The PDK used here is ASAP7 with modified .lib files: the timing, capacitance and power values were changed, while the .lef, .gds and wire RC files are unchanged. All results below are for the modified .lib, and differ from what the original PDK gives.

<file path="src/rtl/fq_enqueue.sv">
// Header-steered packet enqueue: routes each packet from a single 64-bit stream
// into one of N per-channel FIFOs, discarding packets for disabled channels.
module fq_enqueue #(
    parameter int NUM_IN_LOG2 = 3
) (
    input  logic                   clk,
    input  logic                   rst,
    input  logic                   in_valid,
    input  logic [63:0]            in_data,
    output logic                   in_ready,
    input  logic [2**NUM_IN_LOG2-1:0] chan_en,
    input  logic                   fifo_full  [0:2**NUM_IN_LOG2-1],
    output logic                   fifo_wrreq [0:2**NUM_IN_LOG2-1],
    output logic [63:0]            fifo_data  [0:2**NUM_IN_LOG2-1],
    output logic                   pkt_done,
    output logic [NUM_IN_LOG2-1:0] pkt_done_chan,
    output logic [15:0]            drop_count,
    output logic                   busy
);

    localparam int N = 2**NUM_IN_LOG2;

    typedef enum logic [1:0] {
        IDLE = 2'd0,
        FWD  = 2'd1,
        DROP = 2'd2
    } state_t;

    state_t                 state_r, state_next_s;
    logic [7:0]             rem_r, rem_next_s;
    logic [NUM_IN_LOG2-1:0] cur_r, cur_next_s;
    logic [15:0]            drop_count_r;
    logic                   pkt_done_r;
    logic [NUM_IN_LOG2-1:0] pkt_done_chan_r;

    logic [7:0]             hdr_len_s;
    logic [NUM_IN_LOG2-1:0] hdr_ch_s;
    logic                   ready_s;
    logic                   write_s;
    logic [NUM_IN_LOG2-1:0] target_s;
    logic                   accept_s;
    logic                   drop_inc_s;
    logic                   done_s;
    logic [NUM_IN_LOG2-1:0] done_chan_s;

    assign hdr_len_s = in_data[7:0];
    assign hdr_ch_s  = in_data[8 +: NUM_IN_LOG2];

    // Readiness and write target; in IDLE this comes straight from header decode
    always_comb begin
        ready_s  = 1'b0;
        write_s  = 1'b0;
        target_s = cur_r;
        case (state_r)
            IDLE: begin
                target_s = hdr_ch_s;
                if (hdr_len_s == 8'd0) begin
                    ready_s = 1'b1;
                end else if (!chan_en[hdr_ch_s]) begin
                    ready_s = 1'b1;
                end else begin
                    ready_s = !fifo_full[hdr_ch_s];
                    write_s = 1'b1;
                end
            end
            FWD: begin
                ready_s = !fifo_full[cur_r];
                write_s = 1'b1;
            end
            DROP: begin
                ready_s = 1'b1;
            end
            default: begin
                ready_s = 1'b0;
            end
        endcase
    end

    assign in_ready = ready_s & ~rst;
    assign accept_s = in_valid & in_ready;

    // Zero-latency write strobes; data is broadcast to every channel
    always_comb begin
        for (int k = 0; k < N; k++) begin
            fifo_wrreq[k] = accept_s && write_s && (target_s == NUM_IN_LOG2'(k));
            fifo_data[k]  = in_data;
        end
    end

    // Next-state, counters and completion on each accepted word
    always_comb begin
        state_next_s = state_r;
        rem_next_s   = rem_r;
        cur_next_s   = cur_r;
        drop_inc_s   = 1'b0;
        done_s       = 1'b0;
        done_chan_s  = cur_r;
        if (accept_s) begin
            case (state_r)
                IDLE: begin
                    if (hdr_len_s == 8'd0) begin
                        drop_inc_s = 1'b1;
                    end else if (!chan_en[hdr_ch_s]) begin
                        drop_inc_s = 1'b1;
                        if (hdr_len_s != 8'd1) begin
                            state_next_s = DROP;
                            rem_next_s   = hdr_len_s - 8'd1;
                        end else begin
                            state_next_s = IDLE;
                        end
                    end else begin
                        cur_next_s = hdr_ch_s;
                        if (hdr_len_s == 8'd1) begin
                            done_s      = 1'b1;
                            done_chan_s = hdr_ch_s;
                        end else begin
                            state_next_s = FWD;
                            rem_next_s   = hdr_len_s - 8'd1;
                        end
                    end
                end
                FWD: begin
                    rem_next_s = rem_r - 8'd1;
                    if (rem_r == 8'd1) begin
                        state_next_s = IDLE;
                        done_s       = 1'b1;
                        done_chan_s  = cur_r;
                    end else begin
                        state_next_s = FWD;
                    end
                end
                DROP: begin
                    rem_next_s = rem_r - 8'd1;
                    if (rem_r == 8'd1) begin
                        state_next_s = IDLE;
                    end else begin
                        state_next_s = DROP;
                    end
                end
                default: begin
                    state_next_s = IDLE;
                end
            endcase
        end else begin
            state_next_s = state_r;
        end
    end

    // State and output registers with synchronous reset
    always_ff @(posedge clk) begin
        if (rst) begin
            state_r         <= IDLE;
            rem_r           <= 8'd0;
            cur_r           <= {NUM_IN_LOG2{1'b0}};
            drop_count_r    <= 16'd0;
            pkt_done_r      <= 1'b0;
            pkt_done_chan_r <= {NUM_IN_LOG2{1'b0}};
        end else begin
            state_r    <= state_next_s;
            rem_r      <= rem_next_s;
            cur_r      <= cur_next_s;
            pkt_done_r <= done_s;
            if (done_s) begin
                pkt_done_chan_r <= done_chan_s;
            end
            if (drop_inc_s && (drop_count_r != 16'hFFFF)) begin
                drop_count_r <= drop_count_r + 16'd1;
            end
        end
    end

    assign pkt_done      = pkt_done_r;
    assign pkt_done_chan = pkt_done_chan_r;
    assign drop_count    = drop_count_r;
    assign busy          = (state_r != IDLE);

endmodule

</file>
<file path="config.mk">
export PLATFORM = asap7
export DESIGN_NAME = fq_enqueue
export DESIGN_NICKNAME = d
export VERILOG_FILES = /design/src/rtl/fq_enqueue.sv
export SDC_FILE = /design/constraint.sdc
export NUM_CORES = 1
export LEC_CHECK = 0
export ABC_CLOCK_PERIOD_IN_PS = 279
export BC_NLDM_LIB_FILES = /design/modified/asap7sc7p5t_AO_RVT_FF_nldm_211120.lib /design/modified/asap7sc7p5t_INVBUF_RVT_FF_nldm_220122.lib /design/modified/asap7sc7p5t_OA_RVT_FF_nldm_211120.lib /design/modified/asap7sc7p5t_SIMPLE_RVT_FF_nldm_211120.lib /design/modified/asap7sc7p5t_SEQ_RVT_FF_nldm_220123.lib
export BUFFER_PORTS_ARGS = -buffer_cell BUFx3_ASAP7_75t_R
export CORE_AREA = 1 1 20.5 20.7
export CORNER = BC
export DETAILED_ROUTE_END_ITERATION = 10
export DIE_AREA = 0 0 21.5 21.7
export PLACE_DENSITY_LB_ADDON = 0.1
export SYNTH_ARGS = -nofsm -noshare
export SYNTH_HDL_FRONTEND = slang
export SYNTH_SLANG_ARGS = --single-unit
</file>
<file path="constraint.sdc">
# times in ps, capacitances in fF
create_clock -name clk -period 279 [get_ports clk]
set_input_delay 55.8 -clock clk [delete_from_list [all_inputs] [get_ports clk]]
set_output_delay 55.8 -clock clk [all_outputs]
set_load 0.5 [all_outputs]
</file>
<file path="asap7_excerpts/config.mk">
# From asap7/config.mk (excerpt)
# The design's config.mk overrides what is set with ?=.
export DONT_USE_CELLS          = *x1p*_ASAP7* *xp*_ASAP7*
export DONT_USE_CELLS          += SDF* ICG*
export MIN_ROUTING_LAYER       ?= M2
export MIN_CLK_ROUTING_LAYER   ?= M4
export MAX_ROUTING_LAYER       ?= M7
</file>
<file path="asap7_excerpts/tech.lef">
# From asap7/lef/asap7_tech_1x_201209.lef (excerpt)
LAYER M2
  TYPE ROUTING ;
  DIRECTION HORIZONTAL ;
  WIDTH 0.018 ;
  PITCH 0.045 0.036 ;
END M2
LAYER M3
  TYPE ROUTING ;
  DIRECTION VERTICAL ;
  PITCH 0.036 ;
  WIDTH 0.018 ;
END M3
LAYER M4
  TYPE ROUTING ;
  DIRECTION HORIZONTAL ;
  PITCH 0.048 ;
  WIDTH 0.024 ;
END M4
LAYER M5
  TYPE ROUTING ;
  DIRECTION VERTICAL ;
  PITCH 0.048 ;
  WIDTH 0.024 ;
END M5
LAYER M6
  TYPE ROUTING ;
  DIRECTION HORIZONTAL ;
  PITCH 0.064 ;
  WIDTH 0.032 ;
END M6
LAYER M7
  TYPE ROUTING ;
  DIRECTION VERTICAL ;
  PITCH 0.064 ;
  WIDTH 0.032 ;
  TYPE ROUTING ;
  DIRECTION VERTICAL ;
END M7
# From asap7/lef/asap7sc7p5t_28_R_1x_220121a.lef (excerpt)
SITE asap7sc7p5t
  CLASS CORE ;
  SIZE 0.054 BY 0.270 ;
END asap7sc7p5t
</file>
<file path="asap7_excerpts/setRC.tcl">
# From asap7/setRC.tcl (excerpt)
# kohm/um and fF/um, for estimates until the routed wires are extracted.
set_layer_rc -layer M2 -resistance 4.62311E-02 -capacitance 1.84542E-01
set_layer_rc -layer M3 -resistance 3.63251E-02 -capacitance 1.53955E-01
set_layer_rc -layer M4 -resistance 2.03083E-02 -capacitance 1.89434E-01
set_layer_rc -layer M5 -resistance 1.93005E-02 -capacitance 1.71593E-01
set_layer_rc -layer M6 -resistance 1.18619E-02 -capacitance 1.76146E-01
set_layer_rc -layer M7 -resistance 1.25311E-02 -capacitance 1.47030E-01
set_wire_rc -signal -resistance 3.23151E-02 -capacitance 1.73323E-01
set_wire_rc -clock -resistance 5.13971E-02 -capacitance 1.44549E-01
</file>
<file path="asap7_excerpts/modified/cells.lib">
/* Modified .lib (not the original ASAP7 values) */
/* Excerpt of the modified library that the flow read. Cells: for some kinds of gate, the type with
   the most instances after synthesis of run 1. Some cells of the worst setup path after layout of
   run 1 are included. Some of that path's arcs have their delay table, with only the index points
   near the path's slews and loads. Where several tables fit an arc's edges, the slowest sets its
   delay; tables that set no delay on this path are left out. The other tables are samples, cut to
   their first index points. All files have the units and conditions of the first. Other cells,
   attributes and tables are omitted. */
/* /design/modified/asap7sc7p5t_AO_RVT_FF_nldm_211120.lib (modified) */
library (asap7sc7p5t_AO_RVT_FF_nldm_211120) {
  delay_model : table_lookup;
  capacitive_load_unit (1,ff);
  leakage_power_unit : "1pW";
  time_unit : "1ps";
  voltage_unit : "1V";
  nom_voltage : 0.77;
  lu_table_template (delay_template_7x7_x1) {
    variable_1 : input_net_transition;
    variable_2 : total_output_net_capacitance;
  }
  cell (AO21x1_ASAP7_75t_R) {
    area : 0.08748;
    leakage_power () {
      value : 53.3098;
    }
    pin (Y) {
      direction : output;
      function : "(A1 * A2) + (B)";
    }
    pin (A1) {
      direction : input;
      capacitance : 0.713009;
    }
    pin (A2) {
      direction : input;
      capacitance : 0.729299;
    }
    pin (B) {
      direction : input;
      capacitance : 0.729632;
    }
  }
  cell (AO32x1_ASAP7_75t_R) {
    area : 0.11664;
    pin (Y) {
      direction : output;
      function : "(A1 * A2 * A3) + (B1 * B2)";
      timing () {
        related_pin : "B1";
        timing_sense : positive_unate;
        timing_type : combinational;
        when : "(A1 * A2 * !A3 * B2)";
        cell_fall (delay_template_7x7_x1) {
          index_1 ("10, 20");
          index_2 ("0.72, 1.44, 2.88, 5.76");
          values ( \
            "17.606, 19.6005, 22.9177, 28.78", \
            "20.1113, 22.1034, 25.4274, 31.2841" \
          );
        }
      }
    }
    pin (A1) {
      direction : input;
      capacitance : 0.639323;
    }
    pin (A2) {
      direction : input;
      capacitance : 0.540198;
    }
    pin (A3) {
      direction : input;
      capacitance : 0.595065;
    }
    pin (B1) {
      direction : input;
      capacitance : 0.558795;
    }
    pin (B2) {
      direction : input;
      capacitance : 0.509552;
    }
  }
}
/* /design/modified/asap7sc7p5t_INVBUF_RVT_FF_nldm_220122.lib (modified) */
library (asap7sc7p5t_INVBUF_RVT_FF_nldm_211120) {
  lu_table_template (delay_template_7x7_x1) {
    variable_1 : input_net_transition;
    variable_2 : total_output_net_capacitance;
  }
  power_lut_template (power_template_7x7_x1) {
    variable_1 : input_transition_time;
    variable_2 : total_output_net_capacitance;
  }
  cell (BUFx2_ASAP7_75t_R) {
    area : 0.0729;
    leakage_power () {
      value : 100.025;
    }
    pin (Y) {
      direction : output;
      function : "A";
      internal_power () {
        related_pin : "A";
        rise_power (power_template_7x7_x1) {
          index_1 ("5, 10, 20");
          index_2 ("1.44, 2.88, 5.76");
          values ( \
            "0.202776, 0.21203, 0.221852", \
            "0.196707, 0.204764, 0.214115", \
            "0.191553, 0.197183, 0.202191" \
          );
        }
      }
    }
    pin (A) {
      direction : input;
      capacitance : 0.542419;
    }
  }
  cell (BUFx3_ASAP7_75t_R) {
    area : 0.08748;
    pin (Y) {
      direction : output;
      function : "A";
      timing () {
        related_pin : "A";
        timing_sense : positive_unate;
        timing_type : combinational;
        cell_fall (delay_template_7x7_x1) {
          index_1 ("5, 10");
          index_2 ("1.44, 2.88, 5.76");
          values ( \
            "10.9578, 12.4071, 14.8519", \
            "12.4103, 13.8607, 16.2994" \
          );
        }
      }
    }
    pin (A) {
      direction : input;
      capacitance : 0.651902;
    }
  }
  cell (INVx1_ASAP7_75t_R) {
    area : 0.04374;
    leakage_power () {
      value : 26.4191;
    }
    pin (Y) {
      direction : output;
      function : "!A";
      timing () {
        related_pin : "A";
        timing_sense : negative_unate;
        timing_type : combinational;
        cell_fall (delay_template_7x7_x1) {
          index_1 ("20, 40");
          index_2 ("2.88, 5.76, 11.52");
          values ( \
            "10.3384, 15.2994, 24.7935", \
            "13.4599, 19.6199, 29.453" \
          );
        }
      }
    }
    pin (A) {
      direction : input;
      capacitance : 0.724739;
    }
  }
}
/* /design/modified/asap7sc7p5t_OA_RVT_FF_nldm_211120.lib (modified) */
library (asap7sc7p5t_OA_RVT_FF_nldm_211120) {
  lu_table_template (delay_template_7x7_x1) {
    variable_1 : input_net_transition;
    variable_2 : total_output_net_capacitance;
  }
  cell (OA211x2_ASAP7_75t_R) {
    area : 0.11664;
    leakage_power () {
      value : 70.3168;
    }
    pin (Y) {
      direction : output;
      function : "(A1 * B * C) + (A2 * B * C)";
    }
    pin (A1) {
      direction : input;
      capacitance : 0.654811;
    }
    pin (A2) {
      direction : input;
      capacitance : 0.690207;
    }
    pin (B) {
      direction : input;
      capacitance : 0.528791;
    }
    pin (C) {
      direction : input;
      capacitance : 0.541186;
    }
  }
  cell (OA21x2_ASAP7_75t_R) {
    area : 0.10206;
    pin (Y) {
      direction : output;
      function : "(A1 * B) + (A2 * B)";
      timing () {
        related_pin : "A2";
        timing_sense : positive_unate;
        timing_type : combinational;
        cell_fall (delay_template_7x7_x1) {
          index_1 ("10, 20");
          index_2 ("1.44, 2.88");
          values ( \
            "10.4241, 11.8115", \
            "12.134, 13.5282" \
          );
        }
      }
    }
    pin (A1) {
      direction : input;
      capacitance : 0.748212;
    }
    pin (A2) {
      direction : input;
      capacitance : 0.784673;
    }
    pin (B) {
      direction : input;
      capacitance : 0.769948;
    }
  }
}
/* /design/modified/asap7sc7p5t_SIMPLE_RVT_FF_nldm_211120.lib (modified) */
library (asap7sc7p5t_SIMPLE_RVT_FF_nldm_250407) {
  lu_table_template (delay_template_7x7) {
    variable_1 : input_net_transition;
    variable_2 : total_output_net_capacitance;
  }
  power_lut_template (power_template_7x7) {
    variable_1 : input_transition_time;
    variable_2 : total_output_net_capacitance;
  }
  cell (AND3x1_ASAP7_75t_R) {
    area : 0.08748;
    cell_leakage_power : 73.5098;
    leakage_power () {
      value : 73.5098;
    }
    pin (Y) {
      direction : output;
      function : "(A * B * C)";
      timing () {
        related_pin : "C";
        timing_sense : positive_unate;
        timing_type : combinational;
        cell_fall (delay_template_7x7) {
          index_1 ("10, 20");
          index_2 ("0.72, 1.44");
          values ( \
            "7.73059, 8.88168", \
            "9.42501, 10.5952" \
          );
        }
      }
    }
    pin (A) {
      direction : input;
      capacitance : 0.679455;
    }
    pin (B) {
      direction : input;
      capacitance : 0.636945;
    }
    pin (C) {
      direction : input;
      capacitance : 0.671234;
    }
  }
  cell (NAND2x1_ASAP7_75t_R) {
    area : 0.08748;
    cell_leakage_power : 85.4367;
    leakage_power () {
      value : 85.4367;
    }
    pin (Y) {
      direction : output;
      function : "(!A) + (!B)";
      timing () {
        related_pin : "A";
        timing_sense : negative_unate;
        timing_type : combinational;
        cell_rise (delay_template_7x7) {
          index_1 ("5, 10, 20");
          index_2 ("0.72, 1.44");
          values ( \
            "4.18767, 5.26889", \
            "5.07275, 6.16043", \
            "6.63892, 7.93309" \
          );
        }
      }
      internal_power () {
        related_pin : "B";
        rise_power (power_template_7x7) {
          index_1 ("5, 10, 20");
          index_2 ("0.72, 1.44, 2.88");
          values ( \
            "0.352229, 0.3851, 0.415177", \
            "0.321254, 0.349773, 0.382945", \
            "0.310303, 0.327364, 0.350253" \
          );
        }
      }
    }
    pin (A) {
      direction : input;
      capacitance : 1.52136;
    }
    pin (B) {
      direction : input;
      capacitance : 1.52358;
    }
  }
  cell (NOR2x1_ASAP7_75t_R) {
    area : 0.08748;
    cell_leakage_power : 31.6523;
    leakage_power () {
      value : 31.6523;
    }
    pin (Y) {
      direction : output;
      function : "(!A * !B)";
      timing () {
        related_pin : "A";
        timing_sense : negative_unate;
        timing_type : combinational;
        cell_rise (delay_template_7x7) {
          index_1 ("5, 10");
          index_2 ("0.72, 1.44");
          values ( \
            "6.17799, 7.89804", \
            "7.28769, 9.06264" \
          );
        }
      }
    }
    pin (A) {
      direction : input;
      capacitance : 1.44896;
    }
    pin (B) {
      direction : input;
      capacitance : 1.46857;
    }
  }
  cell (OR3x1_ASAP7_75t_R) {
    area : 0.08748;
    cell_leakage_power : 99.0171;
    leakage_power () {
      value : 99.0171;
    }
    pin (Y) {
      direction : output;
      function : "(A) + (B) + (C)";
      timing () {
        related_pin : "C";
        timing_sense : positive_unate;
        timing_type : combinational;
        cell_fall (delay_template_7x7) {
          index_1 ("5, 10");
          index_2 ("1.44, 2.88, 5.76");
          values ( \
            "17.629, 20.9939, 26.8249", \
            "18.3269, 21.6909, 27.5262" \
          );
        }
      }
    }
    pin (A) {
      direction : input;
      capacitance : 0.745212;
    }
    pin (B) {
      direction : input;
      capacitance : 0.699033;
    }
    pin (C) {
      direction : input;
      capacitance : 0.736746;
    }
  }
  cell (XNOR2x2_ASAP7_75t_R) {
    area : 0.16038;
    cell_leakage_power : 145.103;
    leakage_power () {
      value : 145.103;
    }
    pin (Y) {
      direction : output;
      function : "(A * B) + (!A * !B)";
      timing () {
        related_pin : "A";
        timing_sense : non_unate;
        timing_type : combinational;
        cell_rise (delay_template_7x7) {
          index_1 ("5, 10");
          index_2 ("1.44, 2.88, 5.76");
          values ( \
            "11.6118, 12.8815, 15.1612", \
            "12.2588, 13.5316, 15.8089" \
          );
        }
      }
    }
    pin (A) {
      direction : input;
      capacitance : 1.3528;
    }
    pin (B) {
      direction : input;
      capacitance : 1.26792;
    }
  }
}
/* /design/modified/asap7sc7p5t_SEQ_RVT_FF_nldm_220123.lib (modified) */
library (asap7sc7p5t_SEQ_RVT_FF_nldm_220123) {
  lu_table_template (delay_template_7x7) {
    variable_1 : input_net_transition;
    variable_2 : total_output_net_capacitance;
  }
  power_lut_template (passive_power_template_7x1) {
    variable_1 : input_transition_time;
  }
  cell (DFFHQNx1_ASAP7_75t_R) {
    area : 0.2916;
    leakage_power () {
      value : 147.684;
    }
    pin (QN) {
      direction : output;
      function : "IQN";
      timing () {
        related_pin : "CLK";
        timing_sense : non_unate;
        timing_type : rising_edge;
        cell_rise (delay_template_7x7) {
          index_1 ("10, 20");
          index_2 ("2.88, 5.76, 11.52");
          values ( \
            "40.1057, 48.4205, 62.9544", \
            "42.4703, 50.7678, 65.2887" \
          );
        }
      }
    }
    pin (CLK) {
      direction : input;
      capacitance : 0.741254;
      internal_power () {
        when : "(!D * !QN)";
        fall_power (passive_power_template_7x1) {
          index_1 ("5, 10, 20");
          values ( \
            "0.905123, 0.897817, 0.891314" \
          );
        }
      }
    }
    pin (D) {
      direction : input;
      capacitance : 0.882317;
    }
    ff (IQN,IQNN) {
      clocked_on : "CLK";
      next_state : "!D";
    }
  }
}
</file>
Results with the modified .lib:
=== Use of the excerpt's cells after synthesis of run 1 ===
{| class="wikitable"
|+ Cells by type
! library cell !! count !! total area (um2)
|-
| BUFx2 || 530 || 38.637
|-
| INVx1 || 45 || 1.968
|-
| DFFHQNx1 || 33 || 9.623
|-
| NAND2x1 || 23 || 2.012
|-
| AND3x1 || 20 || 1.750
|-
| AO21x1 || 19 || 1.662
|-
| OA211x2 || 15 || 1.750
|-
| OA21x2 || 15 || 1.531
|-
| XNOR2x2 || 12 || 1.925
|-
| OR3x1 || 10 || 0.875
|-
| NOR2x1 || 8 || 0.700
|-
| AO32x1 || 7 || 0.816
|-
| BUFx3 || 2 || 0.175
|-
| types not in the excerpt (21) || 90 || 10.804
|-
| total || 829 || 74.227
|}

=== Worst setup path after layout of run 1, arc by arc ===
With extracted wires. A load is pins plus wire; the timer also models wire resistance, so a delay can differ from the table's value at that load.

* Kind: register to output
* Clock arrival at the launching flip-flop: 38.5 ps

{| class="wikitable"
|+ Arc by arc
! library cell !! pins !! edges !! wire delay to the input (ps) !! slew at the input (ps) !! fanout !! load (fF) !! cell delay (ps)
|-
| DFFHQNx1 || CLK to QN || rise to rise || 0.0 || 18.3 || 5 || 5.92 || 50.5
|-
| INVx1 || A to Y || rise to fall || 0.4 || 40.0 || 3 || 3.21 || 14.0
|-
| OA211x2 || C to Y || fall to fall || 0.3 || 18.2 || 1 || 0.93 || 17.3
|-
| OR3x1 || C to Y || fall to fall || 0.1 || 5.6 || 2 || 1.68 || 18.2
|-
| AO32x1 || B1 to Y || fall to fall || 0.3 || 10.8 || 2 || 2.15 || 21.3
|-
| OA21x2 || A2 to Y || fall to fall || 0.4 || 13.1 || 4 || 2.74 || 12.1
|-
| OA211x2 || C to Y || fall to fall || 0.3 || 6.7 || 4 || 3.83 || 18.0
|-
| AND3x1 || C to Y || fall to fall || 0.9 || 10.8 || 1 || 0.82 || 8.0
|-
| BUFx3 || A to Y || fall to fall || 0.1 || 4.0 || 1 || 0.73 || 9.9
|}

* Data arrival time: 210.4 ps
* Required time: 223.2 ps
* Slack: 12.8 ps

Results with the modified .lib:
==> results.toml, run 1 <==
[status]
status = "completed"

[route]
drt_wl_total_um = 1690
drt_first_pass_iters = 3
drc = 0
wl_per_cell_um = 2.80
vias = 4137
drtIter0Drc = 75
viasPerCell = 6.85
ant_nets = 0

[clocking]
tritoncts = "done"
clock-sinks = 33
cts_buffers = 5
clk_latency_ps = 40
cts_resized = 0
clk_pin_slew_ps = 19
ctsHtreeMaxLevel = 2
cts_buffer_depth = 2
ctsHoldBuffers = 0
cts_setup_buffers = 0
clockRootBuffer = "BUFx4"

[logic_synthesis]
syn_area_um2 = 74.2
synth_cell_types = 34
yosys-top-cells-area = "BUFx2 (52%), DFFHQNx1 (13%), NAND2x1 (2.7%), INVx1 (2.7%), XNOR2x2 (2.6%)"
synth.top_cell.area_share_pct = 52.1
postSynthAreaPerCell_um2 = 0.0895
yosys_warnings = 1
synth_top_cell_by_area = "BUFx2"
syn-num-nets = 912
synth.yosys.seq_area_share_pct = 13.0
synthFlopType = "DFFHQNx1"
async_flop_share_pct = 0
syn-instance-count = 829
ys_ff_latch = 33

[critical_path]
rrSetupSlack_ps = 34
timing.critical_path.to = "fifo_wrreq[6]"
cp_data_required_time_ps = 223
cp-start-kind = "flop"
r2r_cells = 7
critPathKind = "flop to output pin"
startpoint = "cur_r[1]"
crit_path_end_kind = "output pin"
r2r_start = "drop_count[1]"
crit_fanout = 5
cp.arrival_ps = 210
timing.rr.end = "drop_count[12]"

[final_layout]
antenna_cells = 0
syn_to_final_growth_pct = -27.8
fin_nets = 542
fill_cells = 1558
layout-drive-gt1-share_pct = 53.0

[timing]
rsz0062_at_grt = "no"
period_share_pct = 95.4
hold_viol = 0
skew_ps = 3.04
holdWs_ps = 33.5
worst_slew_pin_slew_ps = 66.0
final-setup-viol-count = 0
period_needed_ps = 266
drv_slew = 0
max_freq_mhz = 3760
setup-tns-final_ps = 0
relSlewSlack_pct = 79.4

[power_and_ir_drop]
total_power_uw = 809
power.density_mw_per_mm2 = 15100
peakVddDrop_v = 0.00280
power_leakage_nw = 35.5

[grt]
gr-usage-all-layers_pct = 4.11
grt_pass1_vias = 3899
grt_start_max_net_pins = 25
grt_pass1_wl_um = 2380
grt-ovfl-total = 0

[die]
core_um2 = 378
rows = 72
io_pins = 625
die_h_um = 21.7
initial_core_util_pct = 19.6
dieArea_um2 = 467
dieWidth_um = 21.5

[flow_run]
maxCapViolCount = 0

[placement]
io_buffers = 147
hpwl_um = 1350
place.gp.congestion = 0.521

[min_path]
hp-class = "input pin to flop"
[cells in the mapped netlist, types with 2 or more instances]
cell and instances:
OR4x1 5, OA21x2 15, AOI21x1 10, AO21x1 19, NAND2x1 23, AND3x1 20
AND3x2 2, INVx1 45, OAI22x1 2, NOR2x1 8, AND4x1 9, OAI21x1 12
AND2x2 18, BUFx2 530, BUFx3 2, AOI221x1 3, OA211x2 15, AO32x1 7
BUFx6f 2, XNOR2x2 12, DFFHQNx1 33, OA31x2 3, OR5x1 3, OR3x1 10
OR2x2 8, AND5x1 4, NOR3x2 2
[cell families (layout without fill, tap and decap cells)]
| kind of cell | after synthesis | after routing | synth area share (%) |
|---|---|---|---|
| buf+inv | 580 | 211 | 55.7 |
| simple gates | 117 | 117 | 15.2 |
| compound gates | 87 | 87 | 13.6 |
| flops | 33 | 33 | 13.0 |
| xor+xnor | 12 | 12 | 2.59 |
[where the power goes]
group / total [mW] / leakage [nW] / switching, mW / internal [mW]
clock network: 0.130 / 0.530 / 0.0864 / 0.0433
logic: 0.403 / 29.7 / 0.196 / 0.207
registers: 0.276 / 5.32 / 0.0247 / 0.251
[state kept, by name, summed over array words and instances, names as in the netlist]
signal / cells
state_r: 2
drop_count: 16
rem_r: 8
cur_r: 3
pkt_done_chan: 3
pkt_done: 1
[routing by layer]
| layer | global-route usage [%] | routed length, um |
|---|---|---|
| M2 | 7.74 | 568 |
| M3 | 6.59 | 617 |
| M4 | 2.43 | 209 |
| M5 | 2.66 | 213 |
| M6 | 2.00 | 84 |
| M7 | 0 | 0 |
[placed cells by master, fill, tap and decap left out]
cell type,n
AND3x1,20
OR3x2,1
AND2x2,18
INVx2,1
OR4x2,1
AO21x1,19
OR4x1,5
NAND2x1,23
BUFx4,5
OAI21x1,12
OAI22x1,2
OA21x2,15
AND4x2,1
INVx4,1
OR2x2,8
OR5x1,3
AOI211x1,1
AND3x2,2
NOR2x1,8
BUFx3,158
NOR3x1,1
OR3x1,10
AOI21x1,10
NOR3x2,2
AND4x1,9
NAND2x2,1
AND5x1,4
OA211x2,15
AO32x1,7
INVx1,46
XNOR2x2,12
DFFHQNx1,33
AOI221x1,3
OA31x2,3
[how the worst min path moves through the flow]
stage | from | end | slack [ps] | cells after the start
floorplan | drop_count[15] | drop_count[15] | 34 | 1
global placement | drop_count[15] | drop_count[15] | 36 | 1
detailed placement | drop_count[15] | drop_count[15] | 36 | 1
CTS | in_data[8] | pkt_done_chan[0] | 33 | 3
global route | in_data[8] | pkt_done_chan[0] | 33 | 3
finish | in_data[8] | pkt_done_chan[0] | 33 | 3
[area by class of cell]
type | count | area (um^2) | area share [%]
Multi-Input combinational cell | 216 | 23.3 | 43.4
Timing Repair Buffer | 158 | 13.8 | 25.8
Sequential cell | 33 | 9.62 | 18.0
Tap cell | 144 | 4.20 | 7.84
Inverter | 45 | 1.97 | 3.67
Clock buffer | 5 | 0.510 | 0.952
Clock inverter | 3 | 0.190 | 0.354
[critical path, stage by stage (launching register included)]
cell and delay (ps):
DFFHQNx1 50, INVx1 14, OA211x2 17, OR3x1 18, AO32x1 21, OA21x2 12, OA211x2 18, AND3x1 8
BUFx3 10
[stage by stage]
stage	setup slack (ps)	std cells	util [%]	instance area [um^2]
3_5_place_dp	17.4	596	14.0	52.9
5_1_grt	4.24	604	14.2	53.6
4_1_cts	10.3	604	14.2	53.6
2_1_floorplan	26.9	829	-	74.2
6_report	12.8	604	14.2	53.6
3_3_place_gp	18.3	596	14.0	52.9
Power figures use the tool's default switching activity.
==> run 2, diff against run 1 <==
- CELL_PAD_IN_SITES_DETAIL_PLACEMENT: unset -> 0
- CELL_PAD_IN_SITES_GLOBAL_PLACEMENT: unset -> 1
- CORE_AREA: 1 1 20.5 20.7 -> 1 1 20.4 20.6
- DIE_AREA: 0 0 21.5 21.7 -> 0 0 21.4 21.6
Results with the modified .lib:
==> run 2 against run 1 <==
Against the previous run: combinational power about the same; critical path depth unchanged; die area down 0.92%; maximum frequency up 0.54%; critical path type unchanged; critical endpoint is now fifo_wrreq[5]; non-clock buffer count up 2.
==> results.toml, run 2 (synthesis gave the netlist of run 1 again) <==
[critical_path]
slowest_stage = "DFFHQNx1"
startpoint = "cur_r[1]"
cp-start-kind = "flop"
crit_fanout = 5
r2r_start = "drop_count[1]"
cpPeakStageDelay_ps = 50
cp_data_required_time_ps = 223
worstPathCellList = "INVx1 > OA211x2 > OR3x1 > AO32x1 > OA21x2 > OA211x2 > AND3x1 > BUFx3"
cp.depth = 8
cp.arrival_ps = 209
crit_path_end_kind = "output pin"
r2r_cells = 7
timing.rr.end = "drop_count[12]"
critPathKind = "flop to output pin"
crit_buf_inv = 2
rrSetupSlack_ps = 32
path_delay_family = "compound AO/OA/AOI/OAI gates"
timing.critical_path.to = "fifo_wrreq[5]"
cp_common_cell = "OA211x2"

[grt]
grt_pass1_wl_um = 2340
grt-ovfl-total = 0
gr-usage-all-layers_pct = 4.14
grt_start_max_net_pins = 25
grt_pass1_vias = 3915

[timing]
rsz0062_at_grt = "no"
period_share_pct = 94.9
relSlewSlack_pct = 79.5
hold_viol = 0
holdWs_ps = 36.6
period_needed_ps = 265
max_freq_mhz = 3780
setup-tns-final_ps = 0
drv_slew = 0
worst_slew_pin_slew_ps = 65.6
final-setup-viol-count = 0
skew_ps = 2.78

[die]
core_um2 = 376
dieArea_um2 = 462
initial_core_util_pct = 19.8
dieWidth_um = 21.4
io_pins = 625
rows = 72
die_h_um = 21.6

[min_path]
hp-class = "flop to flop"

[route]
drc = 0
drt_wl_total_um = 1680
drtIter0Drc = 70
drt_first_pass_iters = 2
m2_length_um = 591
wl_per_cell_um = 2.77
vias = 4068
dr_wl_m3_um = 611
viasPerCell = 6.71
ant_nets = 0
wl_m4_um = 203

[final_layout]
final_cell_area_um2 = 53.8
final_common_cell = "BUFx3"
syn_to_final_growth_pct = -27.6
layout-drive-gt1-share_pct = 53.2
fin_nets = 544
largest_register_ffs = 16
antenna_cells = 0
mostFrequentLayoutCells = "BUFx3 (160), INVx1 (46), DFFHQNx1 (33), NAND2x1 (23), AND3x1 (20)"
postLayoutCoreUtil_pct = 14.3

[power_and_ir_drop]
p_switching_uw = 308
power_leakage_nw = 35.6
total_power_uw = 810
combPwrFrac_pct = 49.7
clockPowerShare_pct = 16.2
p_sw_share_pct = 38.0
power.density_mw_per_mm2 = 15100
internal-power_uw = 502
peakVddDrop_v = 0.00239
p_seq_share_pct = 34.1

[clocking]
clk_pin_slew_ps = 19
cts_setup_buffers = 0
cts_buffer_depth = 2
clockRootBuffer = "BUFx4"
ctsHoldBuffers = 0
clk_latency_ps = 40
cts_buffers = 5
ctsHtreeMaxLevel = 2
cts_resized = 0
tritoncts = "done"
clock-sinks = 33

[status]
status = "completed"

[placement]
place.gp.congestion = 0.510
io_buffers = 147
hpwl_um = 1330
place_area_um2 = 53.1

[flow_run]
maxCapViolCount = 0
run 2: changes by cell type in the layout (fill, tap and decap cells not counted):
cell   previous run  this run
BUFx3           158       160
run 2: area by class of cell:
class	count	area, um^2
multi-input cells	216	23.3
repair buffers	160	14.0
clock buffers	5	0.510
well taps	144	4.20
flip-flops and latches	33	9.62
clock inverters	3	0.190
inverters	45	1.97
fillers	1577	322
run 2: worst register-to-register path, stage delays in order (launching register included):
cell and delay (ps):
DFFHQNx1 45, OR4x1 30, OR4x2 34, OR4x1 33, OR5x1 49, NAND2x2 22, OR3x1 15, AND3x2 12
run 2: power by group through the flow:
stage | Sequential [mW] | Combinational (mW) | Clock (mW)
after floorplan | 0.275 | 0.455 | 0
after global placement | 0.286 | 0.411 | 0
after detailed placement | 0.286 | 0.408 | 0
after CTS | 0.277 | 0.409 | 0.136
after global routing | 0.278 | 0.422 | 0.142
final | 0.276 | 0.403 | 0.131
run 2: how the worst min path moves through the flow:
stage,from,endpoint,slack [ps],depth (start not counted)
2_1_floorplan,drop_count[15],drop_count[15],34,1
3_3_place_gp,drop_count[15],drop_count[15],37,1
3_5_place_dp,drop_count[15],drop_count[15],37,1
4_1_cts,drop_count[15],drop_count[15],37,1
5_1_grt,drop_count[15],drop_count[15],38,1
6_report,drop_count[15],drop_count[15],37,1
run 2: layer usage:
metal	up-vias	global-route usage (%)	share of wire, %
M7	-	0	0
M6	2	1.41	3.3
M5	194	2.74	13
M4	426	2.50	12
M3	221	6.64	36
M2	1839	8.03	35
M1	1386	-	-
run 2: through the flow:
stage	setup slack [ps]	std cells
detailed placement	19.4	598
global route	5.08	606
CTS	10.4	606
global placement	19.7	598
floorplan	26.9	829
finish	14.2	606
==> run 3, diff against run 2 <==
- BUFFER_PORTS_ARGS: -buffer_cell BUFx3_ASAP7_75t_R -> -buffer_cell BUFx2_ASAP7_75t_R
- CAP_MARGIN: unset -> 5
- CTS_BUF_LIST: unset -> BUFx8_ASAP7_75t_R BUFx16f_ASAP7_75t_R
Results with the modified .lib:
==> run 3 against run 2 <==
Against the previous run: clock-buffer cell count did not move; sequential cell count unchanged; largest power group unchanged; largest cell class unchanged; critical endpoint is now fifo_wrreq[4]; via count decreased by 0.37%; final cell count grew 0.66%.
==> results.toml, run 3 (synthesis gave the netlist of run 1 again) <==
[status]
status = "completed"

[route]
wl_per_cell_um = 2.77
drc = 0
drtIter0Drc = 52
drt_wl_total_um = 1690
vias = 4053
viasPerCell = 6.64
ant_nets = 0
drt_first_pass_iters = 3

[power_and_ir_drop]
power.density_mw_per_mm2 = 16100
power_leakage_nw = 32.4
peakVddDrop_v = 0.00258

[placement]
hpwl_um = 1350
io_buffers = 147
dp_cells = 602
place.gp.congestion = 0.509

[timing]
rsz0062_at_grt = "no"
hold_viol = 0
skew_ps = 2.61
period_share_pct = 96.2
setup-tns-final_ps = 0
period_needed_ps = 269
final-setup-viol-count = 0
worst_slew_pin_slew_ps = 70.2
relSlewSlack_pct = 78.1
drv_slew = 0
max_freq_mhz = 3720

[final_layout]
final_cell_count_no_fill = 610
syn_to_final_growth_pct = -29.4
layout-drive-gt1-share_pct = 53.9
final_common_cell = "BUFx2"
antenna_cells = 0
largest_register_ffs = 16
fin_nets = 548
mostFrequentLayoutCells = "BUFx2 (147), INVx1 (45), DFFHQNx1 (33), NAND2x1 (23), AND3x1 (20)"

[die]
dieWidth_um = 21.4
dieArea_um2 = 462
initial_core_util_pct = 19.8
io_pins = 625
core_um2 = 376
rows = 72
die_h_um = 21.6

[grt]
grt_pass1_vias = 3834
gr-usage-all-layers_pct = 4.15
grt_start_max_net_pins = 25
grt_pass1_wl_um = 2340
grt-ovfl-total = 0

[min_path]
whs_path_depth = 1
hp-class = "flop to flop"

[clocking]
tritoncts = "done"
cts_setup_buffers = 0
ctsHtreeMaxLevel = 2
clockRootBuffer = "BUFx8"
clk_latency_ps = 35
cts_buffer_depth = 2
cts_resized = 0
ctsHoldBuffers = 0
clk_pin_slew_ps = 14
clock-sinks = 33
cts_buffers = 5

[critical_path]
critPathKind = "flop to output pin"
cp-start-kind = "flop"
cp_data_required_time_ps = 223
crit_fanout = 9
crit_path_end_kind = "output pin"
r2r_cells = 7
rrSetupSlack_ps = 38
cp.arrival_ps = 213

[flow_run]
maxCapViolCount = 0
-- run 3: cell count changes in the layout (fill, tap and decap cells not counted), sizes merged --
cell / change
BUF: +4
-- run 3: path summary, 6_finish.rpt --
path | start | endpoint
worst max-delay path | cur_r[0] | fifo_wrreq[4]
worst min-delay path | drop_count[15] | drop_count[15]
worst max register to register | drop_count[1] | drop_count[12]
worst min register to register | drop_count[15] | drop_count[15]
-- run 3: stage by stage --
stage	power, mW	worst slack [ps]	area [um^2]	hold WS [ps]	utilization (%)
after global routing	0.881	2.25	52.4	38.1	13.9
after CTS	0.859	8.54	52.4	37.3	13.9
after detailed placement	0.680	13.6	51.3	37.0	13.6
after global placement	0.682	16.1	51.3	37.1	13.6
final	0.845	10.5	52.4	36.5	13.9
after floorplan	0.730	26.9	74.2	34.3	-
-- run 3: power breakdown --
part,switching (mW),internal (mW)
Clock,0.0991,0.0801
Combinational,0.194,0.195
Sequential,0.0250,0.253
-- run 3: metal layers --
metal	wire, um	track usage (%)
M7	0	0
M6	56	1.41
M5	221	2.82
M4	206	2.55
M3	608	6.59
M2	597	7.99
-- run 3: critical path, cell delays in order, from the launching register on --
cell,delay (ps)
DFFHQNx1,60
BUFx3,24
OA211x2,13
OA31x2,9
AO32x1,20
OA21x2,12
OA211x2,18
AND3x1,8
BUFx2,11
-- run 3: cell type report --
| class | count | area [um^2] |
|---|---|---|
| inverters | 45 | 1.97 |
| well taps | 144 | 4.20 |
| clock buffers | 5 | 0.875 |
| multi-input cells | 216 | 23.3 |
| clock inverters | 3 | 0.248 |
| fillers | 1550 | 323 |
| repair buffers | 164 | 12.2 |
| flip-flops and latches | 33 | 9.62 |
